===== config.mk =====
export PLATFORM = asap7
export DESIGN_NAME = dsp_post_adder_acc
export DESIGN_NICKNAME = d
export VERILOG_FILES = /design/src/rtl/dsp_post_adder_acc.sv
export SDC_FILE = /design/constraint.sdc
export NUM_CORES = 1
export LEC_CHECK = 0
export BUFFER_PORTS_ARGS = -buffer_cell BUFx2_ASAP7_75t_R
export CAP_MARGIN = 20
export CORE_MARGIN = 1.5
export CORE_UTILIZATION = 45
export CORNER = BC
export CTS_CLUSTER_DIAMETER = 15
export DETAILED_ROUTE_END_ITERATION = 8
export GPL_TIMING_DRIVEN = 0
export PLACE_DENSITY = 0.68
export SLEW_MARGIN = 20
export SYNTH_ARGS = -nofsm -noshare
export SYNTH_HDL_FRONTEND = slang
export SYNTH_SLANG_ARGS = --single-unit

===== constraint.sdc =====
# times in ps, capacitances in fF
create_clock -name clk -period 1500 [get_ports clk]
set_clock_uncertainty 10 [all_clocks]
set_input_delay 0 -clock clk [delete_from_list [all_inputs] [get_ports clk]]
set_output_delay 0 -clock clk [all_outputs]
set_load 0.5 [all_outputs]

===== src/rtl/dsp_post_adder_acc.sv =====
// dsp_post_adder_acc: post-adder / accumulator stage of the DSP slice.
// Computes Z +/- (X + CIN) under OPMODE control. It owns the P, CYI and
// CARRYOUT registers, and P feeds back into the X and Z muxes to form
// the accumulator.
// Optional feature: define DSP_POST_ADD_OVF_EN to add the signed-overflow
// flag and its `ovf` output port.
module dsp_post_adder_acc #(
  parameter int    PREG        = 1,
  parameter int    CARRYINREG  = 1,
  parameter int    CARRYOUTREG = 1,
  parameter string CARRYINSEL  = "OPMODE5"
) (
  input  logic        clk,
  input  logic        rst,
  input  logic        ce_p,
  input  logic        ce_carryin,
  input  logic [7:0]  opmode,
  input  logic [35:0] m,
  input  logic [47:0] c,
  input  logic [17:0] d,
  input  logic [17:0] a,
  input  logic [17:0] b,
  input  logic [47:0] pcin,
  input  logic        carryin,
  output logic [47:0] p,
  output logic [47:0] pcout,
  output logic        carryout
`ifdef DSP_POST_ADD_OVF_EN
  ,
  output logic        ovf
`endif
);

  localparam bit CIN_FROM_PORT = (CARRYINSEL == "CARRYIN");

  logic [47:0] p_q, p_d;
  logic        co_q, co_d;
  logic        cyi_q, cyi_d;
  logic [47:0] x_mux, z_mux;
  logic        cin;
  logic [48:0] x_cin;
  logic [48:0] result;

  // opmode[4] and opmode[6] belong to the pre-adder; d[17:12] is not part of DAB.
  logic unused_bits;
  assign unused_bits = ^{opmode[6], opmode[4], d[17:12]};

  // X and Z operand selection; X=2 and Z=2 always read the internal P register.
  always_comb begin
    // NOTE: every output of a combinational block gets a default first so no
    // path can leave it unassigned and infer a latch.
    x_mux = '0;
    z_mux = '0;
    unique case (opmode[1:0])
      2'd0: x_mux = '0;
      2'd1: x_mux = {{12{m[35]}}, m};
      2'd2: x_mux = p_q;
      2'd3: x_mux = {d[11:0], a, b};
    endcase
    unique case (opmode[3:2])
      2'd0: z_mux = '0;
      2'd1: z_mux = pcin;
      2'd2: z_mux = p_q;
      2'd3: z_mux = c;
    endcase
  end

  // Carry-in source selection and the 49-bit add/subtract datapath.
  always_comb begin
    cyi_d  = CIN_FROM_PORT ? carryin : opmode[5];
    cin    = (CARRYINREG != 0) ? cyi_q : cyi_d;
    x_cin  = {1'b0, x_mux} + 49'(cin);
    result = opmode[7] ? ({1'b0, z_mux} - x_cin) : ({1'b0, z_mux} + x_cin);
    p_d    = result[47:0];
    co_d   = result[48];
  end

  // P and CARRYOUT registers: async clear, load on ce_p.
  always_ff @(posedge clk or posedge rst) begin
    if (rst) begin
      // NOTE: sequential state uses non-blocking assignments so every register
      // samples pre-edge values regardless of process ordering.
      p_q  <= '0;
      co_q <= 1'b0;
    end else if (ce_p) begin
      p_q  <= p_d;
      co_q <= co_d;
    end
  end

  // CYI register: async clear, load on ce_carryin independently of ce_p.
  always_ff @(posedge clk or posedge rst) begin
    if (rst) cyi_q <= 1'b0;
    else if (ce_carryin) cyi_q <= cyi_d;
  end

  assign p        = (PREG != 0) ? p_q : p_d;
  assign pcout    = p;
  assign carryout = (CARRYOUTREG != 0) ? co_q : co_d;

`ifdef DSP_POST_ADD_OVF_EN
  logic [47:0] xc;
  logic        ovf_q, ovf_d;

  // Signed overflow of Z +/- (X+CIN) taken as 48-bit two's complement values.
  always_comb begin
    xc = x_cin[47:0];
    if (opmode[7]) ovf_d = (z_mux[47] != xc[47]) && (result[47] != z_mux[47]);
    else           ovf_d = (z_mux[47] == xc[47]) && (result[47] != z_mux[47]);
  end

  // Overflow register: tracks P, not sticky.
  always_ff @(posedge clk or posedge rst) begin
    if (rst) ovf_q <= 1'b0;
    else if (ce_p) ovf_q <= ovf_d;
  end

  assign ovf = (PREG != 0) ? ovf_q : ovf_d;
`endif

endmodule


==> results.py, run 1 <==
metrics = {
    "logic_synthesis": {
        "synthCells": 1820,
        "synth-seq-cells": 50,
        "yosysSeqAreaShare_pct": 9.41,
        "synth_cell_types": 56,
        "ys_warn_count": 1,
        "synth_flop_cell": "DFFASRHQNx1",
        "synth_area_sq_um": 201,
        "avgSynthCellArea_sq_um": 0.111,
        "async_reset_ff_share_pct": 100,
    },
    "hold_path": {
        "hp-class": "in2reg",
        "holdPathStages": 5,
        "hold_start": "pcin[33]",
    },
    "timing": {
        "fin_tns_setup_ps": 0,
        "hold_slack_ps": 0.433,
        "final.period_utilization_pct": 39.0,
        "fin_crit_ps": 585,
        "final.setup.worst_slack_ps": 915,
        "clock.fmax_mhz": 1710,
        "setup_viol": 0,
        "finalMaxSlewViolations": 0,
        "relSlewSlack_pct": 78.1,
        "finalHoldViolations": 0,
        "rsz0062_at_grt": "false",
        "worstMarginPinSlew_ps": 70.0,
    },
    "cts": {
        "clk_path_buf_depth": 2,
        "htreeDepth": 2,
        "postCtsHoldBufs": 19,
        "clk-insertion-delay-late_ps": 48,
        "cts.sinks": 50,
        "cts_root_buffer": "BUFx4",
        "cts_resized": 0,
        "cts_tree": "built",
        "numCtsBuffers": 5,
        "clkTransAtPathRegs_ps": 23,
        "postCtsSetupRepairBufs": 0,
    },
    "power": {
        "combinationalPowerShare_pct": 78.1,
        "switchingPower_mw": 0.321,
        "internal_power_mw": 0.396,
        "clkPwrFrac_pct": 5.0,
        "swShare_pct": 44.8,
        "powerDensity_nw_per_um2": 3100,
        "leakage_nw": 148,
        "vdd_drop_max_mv": 1.29,
        "seqPwrFrac_pct": 16.9,
    },
    "critical_path": {
        "worst_setup_path_start_kind": "register",
        "crit_path_end_kind": "register",
        "crit_path_max_fanout": 10,
        "cp.arrival_ps": 610,
        "critical_path_required_ps": 1525,
        "critPathKind": "reg2reg",
        "rrSetupSlack_ps": 915,
        "reg2regPathDepth": 21,
        "rr_endpoint": "p[47]",
        "critical_path.endpoint": "p[47]",
        "reg2reg_from": "cin",
        "critPathLaunch": "cin",
    },
    "place": {
        "io_buffer_count": 283,
        "gp_congestion": 0.621,
        "dp_cells": 2307,
        "dp_hpwl_um": 6010,
        "pre_cts_ws_ps": 930,
        "placedInstanceArea_sq_um": 229,
    },
    "grt": {
        "grtUsageTotal_pct": 13.7,
        "globalRoute.totalOverflow": 0,
        "grt_max_degree": 32,
        "grt_first_pass_wirelength_um": 9990,
        "grt_pass1_vias": 17300,
    },
    "route": {
        "drt_iter0_drc": 396,
        "num_vias": 19300,
        "drtAntennaViolNets": 0,
        "drc": 0,
        "drt-total-wl_um": 6990,
        "firstDrtPassIters": 4,
        "wl_per_cell_um": 3.00,
        "routed_via_density": 8.26,
    },
    "final_layout": {
        "instances_no_fill": 2334,
        "insertedDiodeCount": 0,
        "drive_gt1_share_pct": 46.3,
        "nNetsFinal": 2379,
        "postLayoutCellArea_sq_um": 232,
        "area_growth_pct": 14.9,
        "fill_cells": 2566,
    },
    "die": {
        "start_util_pct": 45.9,
        "rows": 77,
        "die_width_um": 24.2,
        "ios": 296,
        "die_area_sq_um": 584,
        "die_y_um": 24.2,
        "core_sq_um": 439,
    },
    "outcome": {
        "status": "finished clean",
    },
    "flow_run": {
        "maxCapViolations": 0,
    },
}
[power by group through the flow]
stage                     clock network (mW)  registers [mW]  logic [mW]
after floorplan                            0           0.107       0.441
after global placement                     0           0.125       0.552
after detailed placement                   0           0.124       0.556
after CTS                             0.0362           0.123       0.559
after global routing                  0.0376           0.123       0.581
final                                 0.0360           0.121       0.561
[kinds of logic (layout without fill, tap and decap cells)]
logic type	count (synthesis)	after routing	synth area share, %
compound gates	562	562	33.0
xor+xnor	151	151	12.1
fa+ha+maj	21	21	1.40
buf+inv	275	586	8.53
flops	50	50	9.41
other cells	1	50	0.0217
simple gates	760	760	35.6
[metrics by stage]
step,utilization (%),total power [mW]
3_3_place_gp,52.1,0.677
4_1_cts,52.7,0.718
2_1_floorplan,-,0.548
5_1_grt,52.7,0.742
6_report,52.7,0.718
3_5_place_dp,52.2,0.680
[cells in the mapped netlist, types with 4 or more instances]
library cell,count,area share (%)
BUFx3,11,0.48
OA21x2,69,3.5
NOR3x1,6,0.48
AO31x2,14,1.6
OR4x1,30,1.5
OA31x2,13,1.4
OAI21x1,31,1.8
AND4x2,4,0.23
OA222x2,6,0.52
AOI21x1,34,2.0
AOI211x1,15,1.3
XNOR2x2,106,8.4
AND5x1,28,1.6
OR5x1,23,1.3
AND3x1,78,3.4
INVx1,137,3.0
DFFASRHQNx1,50,9.4
OA211x2,51,3.0
XOR2x2,37,2.9
MAJx2,20,1.3
AO221x1,12,0.87
NAND2x1,138,6.0
AOI221x1,7,0.71
OR2x2,46,2.0
AOI22x1,28,2.0
AND2x2,173,7.5
BUFx2,114,4.1
OR3x1,66,2.9
AO21x1,197,8.6
AND4x1,57,2.9
NOR2x1,88,3.8
NAND3x1,18,1.4
AO32x1,16,0.93
BUFx6f,10,0.72
XNOR2x1,5,0.43
AO22x1,52,3.4
[metal layers]
layer	share of wire [%]	GRT usage [%]	up-vias	wire, um
M1	-	-	7222	-
M2	33	27.6	10400	2290
M7	0	0	-	0
M5	3.8	3.26	2	267
M6	0	0	0	0
M4	12	4.64	187	845
M3	51	30.3	1436	3590
[worst max-delay path: stages (launching register included)]
cell         delay (ps)
DFFASRHQNx1          41
BUFx2                23
INVx1                23
AND4x1               28
OA222x2              32
BUFx2                29
AND4x1               30
AO21x1               28
AND3x4               28
AND3x1               25
BUFx6f               19
AND4x1               33
OR4x1                22
AND4x2               34
AND5x1               33
AND3x1               20
OA21x2               16
OR3x1                15
AO221x1              21
BUFx6f               15
OA211x2              19
OA211x2              19
[flip-flops by register name, indices dropped and copies added, names as in the netlist]
signal	flops
cin	1
carryout	1
p	48
[cells in the final DEF (no fill, tap or decap), drive strengths merged, types with 6 or more instances in the layout]
cell       count
XNOR2        111
AOI211        15
XOR2          40
MAJ           20
AO32          16
OR5           23
NAND3         18
AND2         174
OA211         51
AO22          53
OA21          69
AO31          14
TIEHI         50
AND3          79
AOI221         7
INV          139
OR4           30
AO21         198
NOR3           6
NAND2        138
AO221         13
AOI22         28
OR3           67
AND4          61
OR2           46
AND5          30
BUF          447
OA31          13
OA222          6
AOI21         34
OAI21         31
NOR2          88
DFFASRHQN     50
[worst min-delay path by stage]
stage                       end
after floorplan             cin
after global placement      cin
after detailed placement   p[0]
after CTS                 p[33]
after global routing       p[2]
final                     p[33]
[layout make-up]
class,count,area [sq um],area share [%]
inverter,138,6.09,2.63
timing repair buffer,303,22.3,9.65
tap,154,4.49,1.94
multi-input combinational,1494,165,71.4
buffer,137,11.1,4.80
sequential,50,19.0,8.19
tie,50,2.19,0.945
clock inverter,1,0.0729,0.0315
clock buffer,7,0.977,0.422
Power figures use the tool's default switching activity.
==> inputs of run 2 (changes only) <==
--- a/config.mk
+++ b/config.mk
@@ -5,6 +5,7 @@
 export SDC_FILE = /design/constraint.sdc
 export NUM_CORES = 1
 export LEC_CHECK = 0
+export ABC_AREA = 1
 export BUFFER_PORTS_ARGS = -buffer_cell BUFx2_ASAP7_75t_R
 export CAP_MARGIN = 20
 export CORE_MARGIN = 1.5
@@ -13,7 +14,7 @@
 export CTS_CLUSTER_DIAMETER = 15
 export DETAILED_ROUTE_END_ITERATION = 8
 export GPL_TIMING_DRIVEN = 0
-export PLACE_DENSITY = 0.68
+export PLACE_DENSITY = 0.69
 export SLEW_MARGIN = 20
 export SYNTH_ARGS = -nofsm -noshare
 export SYNTH_HDL_FRONTEND = slang
==> constraint.sdc (replaced) <==
# times in ps, capacitances in fF
create_clock -name clk -period 520 [get_ports clk]
set_clock_uncertainty 10 [all_clocks]
set_input_delay 0 -clock clk [delete_from_list [all_inputs] [get_ports clk]]
set_output_delay 0 -clock clk [all_outputs]
set_load 0.5 [all_outputs]
==> results.py, run 2 <==
metrics = {
    "outcome": {
        "status": "finished clean",
    },
    "logic_synthesis": {
        "ys_warn_count": 1,
        "synth_cell_types": 36,
        "synth_top_area_share_pct": 16.3,
        "synth_area_sq_um": 264,
        "yosysSeqAreaShare_pct": 7.17,
        "synth_flop_cell": "DFFASRHQNx1",
        "avgSynthCellArea_sq_um": 0.105,
        "yosys.area.top_type": "NAND2x1",
        "synthCells": 2506,
        "synth.most_common_cell": "NAND2x1",
        "synth-seq-cells": 50,
        "synth_area_leaders": "NAND2x1, NOR2x1, NAND3x1",
        "yosys-top-cells-count": "NAND2x1, NOR2x1, INVx1, AOI21x1, OAI21x1",
        "async_reset_ff_share_pct": 100,
    },
    "grt": {
        "grt_max_degree": 33,
        "grtUsageTotal_pct": 13.1,
        "globalRoute.totalOverflow": 0,
        "grt_pass1_vias": 21500,
        "grt_first_pass_wirelength_um": 12000,
    },
    "final_layout": {
        "multi_input_area_sq_um": 228,
        "layout_common_cells": "NAND2x1, NOR2x1, BUFx2",
        "fill_cells": 3071,
        "layout.cells.most_common": "NAND2x1",
        "postLayoutCellArea_sq_um": 325,
        "nNetsFinal": 3289,
        "register_area_sq_um": 19.0,
        "insertedDiodeCount": 0,
        "instances_no_fill": 3268,
        "largest_register_ffs": 48,
        "drive_gt1_share_pct": 34.6,
        "area_growth_pct": 23.0,
    },
    "timing": {
        "fin_crit_ps": 518,
        "final.setup.worst_slack_ps": 1.80,
        "relSlewSlack_pct": 75.5,
        "final.period_utilization_pct": 99.7,
        "worstMarginPinSlew_ps": 78.4,
        "clock.fmax_mhz": 1930,
        "rsz0062_at_grt": "true",
        "fin_tns_setup_ps": 0,
        "finalMaxSlewViolations": 0,
        "setup_viol": 0,
        "hold_slack_ps": 4.28,
        "finalHoldViolations": 0,
    },
    "route": {
        "m3_length_um": 4390,
        "wl_per_cell_um": 2.59,
        "drtAntennaViolNets": 0,
        "num_vias": 23900,
        "firstDrtPassIters": 4,
        "drt-total-wl_um": 8450,
        "m2Wirelength_um": 2740,
        "drc": 0,
        "routed_via_density": 7.32,
        "drt_iter0_drc": 379,
        "wl_m4_um": 901,
    },
    "cts": {
        "cts.sinks": 50,
        "cts_root_buffer": "BUFx8",
        "clk-insertion-delay-late_ps": 43,
        "cts_tree": "built",
        "numCtsBuffers": 5,
        "clkTransAtPathRegs_ps": 20,
        "htreeDepth": 2,
        "clk_path_buf_depth": 2,
    },
    "die": {
        "core_sq_um": 581,
        "die_area_sq_um": 742,
        "die_width_um": 27.2,
        "start_util_pct": 45.5,
        "rows": 89,
        "ios": 296,
        "die_y_um": 27.2,
    },
    "place": {
        "pre_cts_ws_ps": -56.9,
        "placedInstanceArea_sq_um": 293,
        "gp_congestion": 0.645,
        "io_buffer_count": 282,
        "dp_cells": 3016,
        "dp_hpwl_um": 7220,
    },
    "critical_path": {
        "worst_setup_path_start_kind": "register",
        "max_stage_delay_ps": 48,
        "rr_endpoint": "p[41]",
        "reg2regPathDepth": 28,
        "reg2reg_from": "p[0]",
        "slowest_stage": "DFFASRHQNx1",
        "critical_path_required_ps": 538,
        "crit_path_max_fanout": 5,
        "cp.arrival_ps": 536,
        "crit_path_end_kind": "register",
        "rrSetupSlack_ps": 2,
        "critPathKind": "reg2reg",
    },
    "hold_path": {
        "hold_start": "c[1]",
        "holdPathStages": 5,
        "hp-class": "in2reg",
        "hold_end": "p[1]",
    },
    "flow_run": {
        "maxCapViolations": 0,
    },
    "power": {
        "leakage_nw": 203,
        "vdd_drop_max_mv": 2.72,
        "powerDensity_nw_per_um2": 7550,
    },
}
==> run 2: routing by layer <==
layer	part of all wire [%]	GRT usage [%]
M7	0	0
M5	4.9	3.74
M4	11	3.17
M2	32	27.3
M6	0	0
M3	52	29.0
==> run 2: critical path, delay by kind of cell, from the launching register on <==
family | cells | cell delay, ps
flip-flops | 1 | 48
AND/OR/NAND/NOR | 15 | 229
XOR/XNOR | 1 | 22
AO/OA/AOI/OAI | 6 | 90
buffers and inverters | 6 | 93
==> run 2: where the power goes <==
group | internal (mW) | leakage, nW | total (mW) | switching [mW]
sequential | 0.225 | 5.88 | 0.265 | 0.0403
combinational | 0.831 | 197 | 2.08 | 1.25
clock | 0.0485 | 0.919 | 0.105 | 0.0566
==> run 2: cells by family after synthesis <==
kind of cell | Yosys count | share of synthesized area [%]
simple gates | 1328 | 51.8
fa+ha+maj | 3 | 0.177
other cells | 1 | 0.0166
buf+inv | 455 | 9.69
xor+xnor | 98 | 5.95
compound gates | 571 | 25.2
flops | 50 | 7.17
==> run 2: worst max-delay path by stage <==
| stage | start | to |
|---|---|---|
| 3_5_place_dp | p[0] | p[47] |
| 4_1_cts | p[6] | p[45] |
| 5_1_grt | p[2] | p[41] |
| 6_report | p[0] | p[41] |
| 2_1_floorplan | p[0] | p[34] |
| 3_3_place_gp | p[0] | p[42] |
==> run 2: metrics by stage <==
step / util (%) / power [mW]
2_1_floorplan: - / 1.73
3_3_place_gp: 50.3 / 2.11
3_5_place_dp: 50.3 / 2.13
4_1_cts: 52.7 / 2.32
5_1_grt: 55.9 / 2.54
6_report: 55.9 / 2.45
==> run 2: what timing repair did <==
item                       4_1_cts  5_1_grt
setup endpoints to repair       30       26
hold endpoints to repair        52        0
gates resized for setup         69      100
hold buffers                    16        0
setup buffers                   83      145
pin swaps                       89      181
==> run 2: layout make-up <==
class	instances	share of cell area (%)
Multi-Input combinational cell	2000	70.1
Sequential cell	50	5.83
Clock buffer	6	0.292
Tap cell	178	1.60
Inverter	340	4.87
Clock inverter	2	0.0494
Tie cell	50	0.673
Buffer	115	3.20
Timing Repair Buffer	527	13.4
==> inputs of run 3 (changes only) <==
--- a/config.mk
+++ b/config.mk
@@ -9,12 +9,12 @@
 export BUFFER_PORTS_ARGS = -buffer_cell BUFx2_ASAP7_75t_R
 export CAP_MARGIN = 20
 export CORE_MARGIN = 1.5
-export CORE_UTILIZATION = 45
+export CORE_UTILIZATION = 55
 export CORNER = BC
 export CTS_CLUSTER_DIAMETER = 15
 export DETAILED_ROUTE_END_ITERATION = 8
 export GPL_TIMING_DRIVEN = 0
-export PLACE_DENSITY = 0.69
+export PLACE_DENSITY = 0.81
 export SLEW_MARGIN = 20
 export SYNTH_ARGS = -nofsm -noshare
 export SYNTH_HDL_FRONTEND = slang
==> results.py, run 3 (synthesis gave the netlist of run 2 again) <==
metrics = {
    "outcome": {
        "status": "finished with violations",
        "failed_checks": "setup timing",
    },
    "power": {
        "internal_power_mw": 1.09,
        "vdd_drop_max_mv": 4.29,
        "clkPwrFrac_pct": 4.3,
        "leakage_nw": 199,
        "switchingPower_mw": 1.35,
        "seqPwrFrac_pct": 10.9,
        "powerDensity_nw_per_um2": 7600,
        "combinationalPowerShare_pct": 84.8,
        "swShare_pct": 55.2,
    },
    "flow_run": {
        "maxCapViolations": 0,
    },
    "route": {
        "routed_via_density": 7.60,
        "drtAntennaViolNets": 0,
        "drc": 0,
        "wl_per_cell_um": 2.63,
        "num_vias": 24500,
        "firstDrtPassIters": 4,
        "drt-total-wl_um": 8490,
        "drt_iter0_drc": 415,
    },
    "final_layout": {
        "layout_common_cells": "NAND2x1, NOR2x1, BUFx2",
        "largest_register_ffs": 48,
        "nNetsFinal": 3262,
        "final_util_pct": 67.9,
        "postLayoutCellArea_sq_um": 321,
        "drive_gt1_share_pct": 33.5,
        "area_growth_pct": 21.3,
        "insertedDiodeCount": 0,
        "layout.cells.most_common": "NAND2x1",
        "fill_cells": 2278,
    },
    "timing": {
        "final.period_utilization_pct": 101,
        "rsz0062_at_grt": "true",
        "clock.fmax_mhz": 1900,
        "final.setup.worst_slack_ps": -6.12,
        "finalMaxSlewViolations": 0,
        "finalHoldViolations": 0,
        "relSlewSlack_pct": 76.3,
        "setup_viol": 8,
        "worstMarginPinSlew_ps": 75.8,
        "fin_crit_ps": 526,
    },
    "grt": {
        "grt_pass1_vias": 21900,
        "grtUsageTotal_pct": 15.3,
        "grt_max_degree": 31,
        "grt_first_pass_wirelength_um": 11900,
        "globalRoute.totalOverflow": 0,
    },
    "critical_path": {
        "worst_setup_path_start_kind": "register",
        "max_stage_delay_ps": 43,
        "crit_path_max_fanout": 6,
        "cp.arrival_ps": 544,
        "critPathKind": "reg2reg",
        "crit_path_end_kind": "register",
        "slowest_stage": "DFFASRHQNx1",
        "critical_path_required_ps": 537,
        "reg2reg_from": "p[5]",
        "critPathLaunch": "p[5]",
    },
    "place": {
        "placedInstanceArea_sq_um": 292,
        "io_buffer_count": 282,
        "dp_hpwl_um": 6920,
        "gp_congestion": 0.678,
    },
    "cts": {
        "cts_tree": "built",
        "numCtsBuffers": 5,
        "htreeDepth": 2,
        "cts_root_buffer": "BUFx8",
        "cts.sinks": 50,
        "clk-insertion-delay-late_ps": 41,
        "clkTransAtPathRegs_ps": 16,
        "clk_path_buf_depth": 2,
    },
    "die": {
        "die_width_um": 24.9,
        "rows": 80,
        "die_area_sq_um": 621,
        "ios": 296,
        "die_y_um": 24.9,
        "core_sq_um": 472,
        "start_util_pct": 55.9,
    },
    "hold_path": {
        "hold_start": "c[0]",
        "hp-class": "in2reg",
    },
}
[run 3: cell types whose count changed in the layout (fill, tap and decap cells not counted), moves of 3 or more]
| cell | previous run | this run |
|---|---|---|
| BUFx3 | 208 | 194 |
| BUFx6f | 32 | 22 |
| NAND2x1 | 432 | 441 |
| NAND2x2 | 103 | 94 |
| NOR2x1 | 406 | 415 |
| NOR2x2 | 98 | 89 |
| INVx2 | 56 | 59 |
[run 3: power by group through the flow]
stage                     logic (mW)  clock network (mW)  registers (mW)
after global placement          1.83                   0           0.267
after global routing            2.14               0.109           0.268
after floorplan                 1.47                   0           0.263
after detailed placement        1.85                   0           0.268
final                           2.07               0.105           0.265
after CTS                       1.93               0.104           0.266
[run 3: worst paths after layout]
check                           cells past startpoint        to  slack [ps]
worst max-delay path                               28     p[47]          -6
worst min-delay path                                6      p[0]           2
worst max register to register                     28     p[47]          -6
worst min register to register                      3  carryout          37
max in group asynchronous                           6     p[21]         460
min in group asynchronous                           6     p[19]           4
[run 3: layer usage]
metal	vias to the layer above	track usage (%)	wire length, um
M6	2	0	0
M1	9038	-	-
M3	2081	34.7	4460
M5	4	4.33	494
M2	13000	30.2	2450
M4	374	4.17	1080
M7	-	0.253	15
[run 3: final cells by class]
class                           count  area, sq um  share of cell area [%]
Multi-Input combinational cell   2000          227                    70.8
Timing Repair Buffer              500         40.5                    12.6
Sequential cell                    50         19.0                    5.91
Inverter                          340         15.8                    4.92
Buffer                            115         10.4                    3.25
Tap cell                          160         4.67                    1.46
Tie cell                           50         2.19                   0.682
Clock buffer                        7         1.02                   0.318
Clock inverter                      1       0.0729                  0.0227
[run 3: stage by stage]
step	hold slack, ps	TNS (ps)	std cells	power [mW]	setup slack (ps)
6_report	2.25	-29.7	3223	2.44	-6.12
5_1_grt	1.94	-209	3223	2.51	-17.7
4_1_cts	0.0874	-2.89	3097	2.30	-1.31
3_5_place_dp	5.11	-1058	2998	2.12	-53.0
3_3_place_gp	5.15	-877	2997	2.10	-46.6
2_1_floorplan	-7.70	0	2555	1.73	1.09
[run 3: what timing repair did]
action | 4_1_cts | 5_1_grt
hold endpoints to repair | 44 | 0
gates cloned | 0 | 0
pin swaps | 80 | 112
setup buffers | 78 | 126
hold buffers | 13 | 0
endpoints found under the setup margin | 30 | 25
gates resized for setup | 70 | 76
[run 3: critical path: cells and delay by family (launching register included)]
family          cells  cell delay [ps]
simple gates       19              321
compound gates      5               67
flops               1               43
buf+inv             4               58
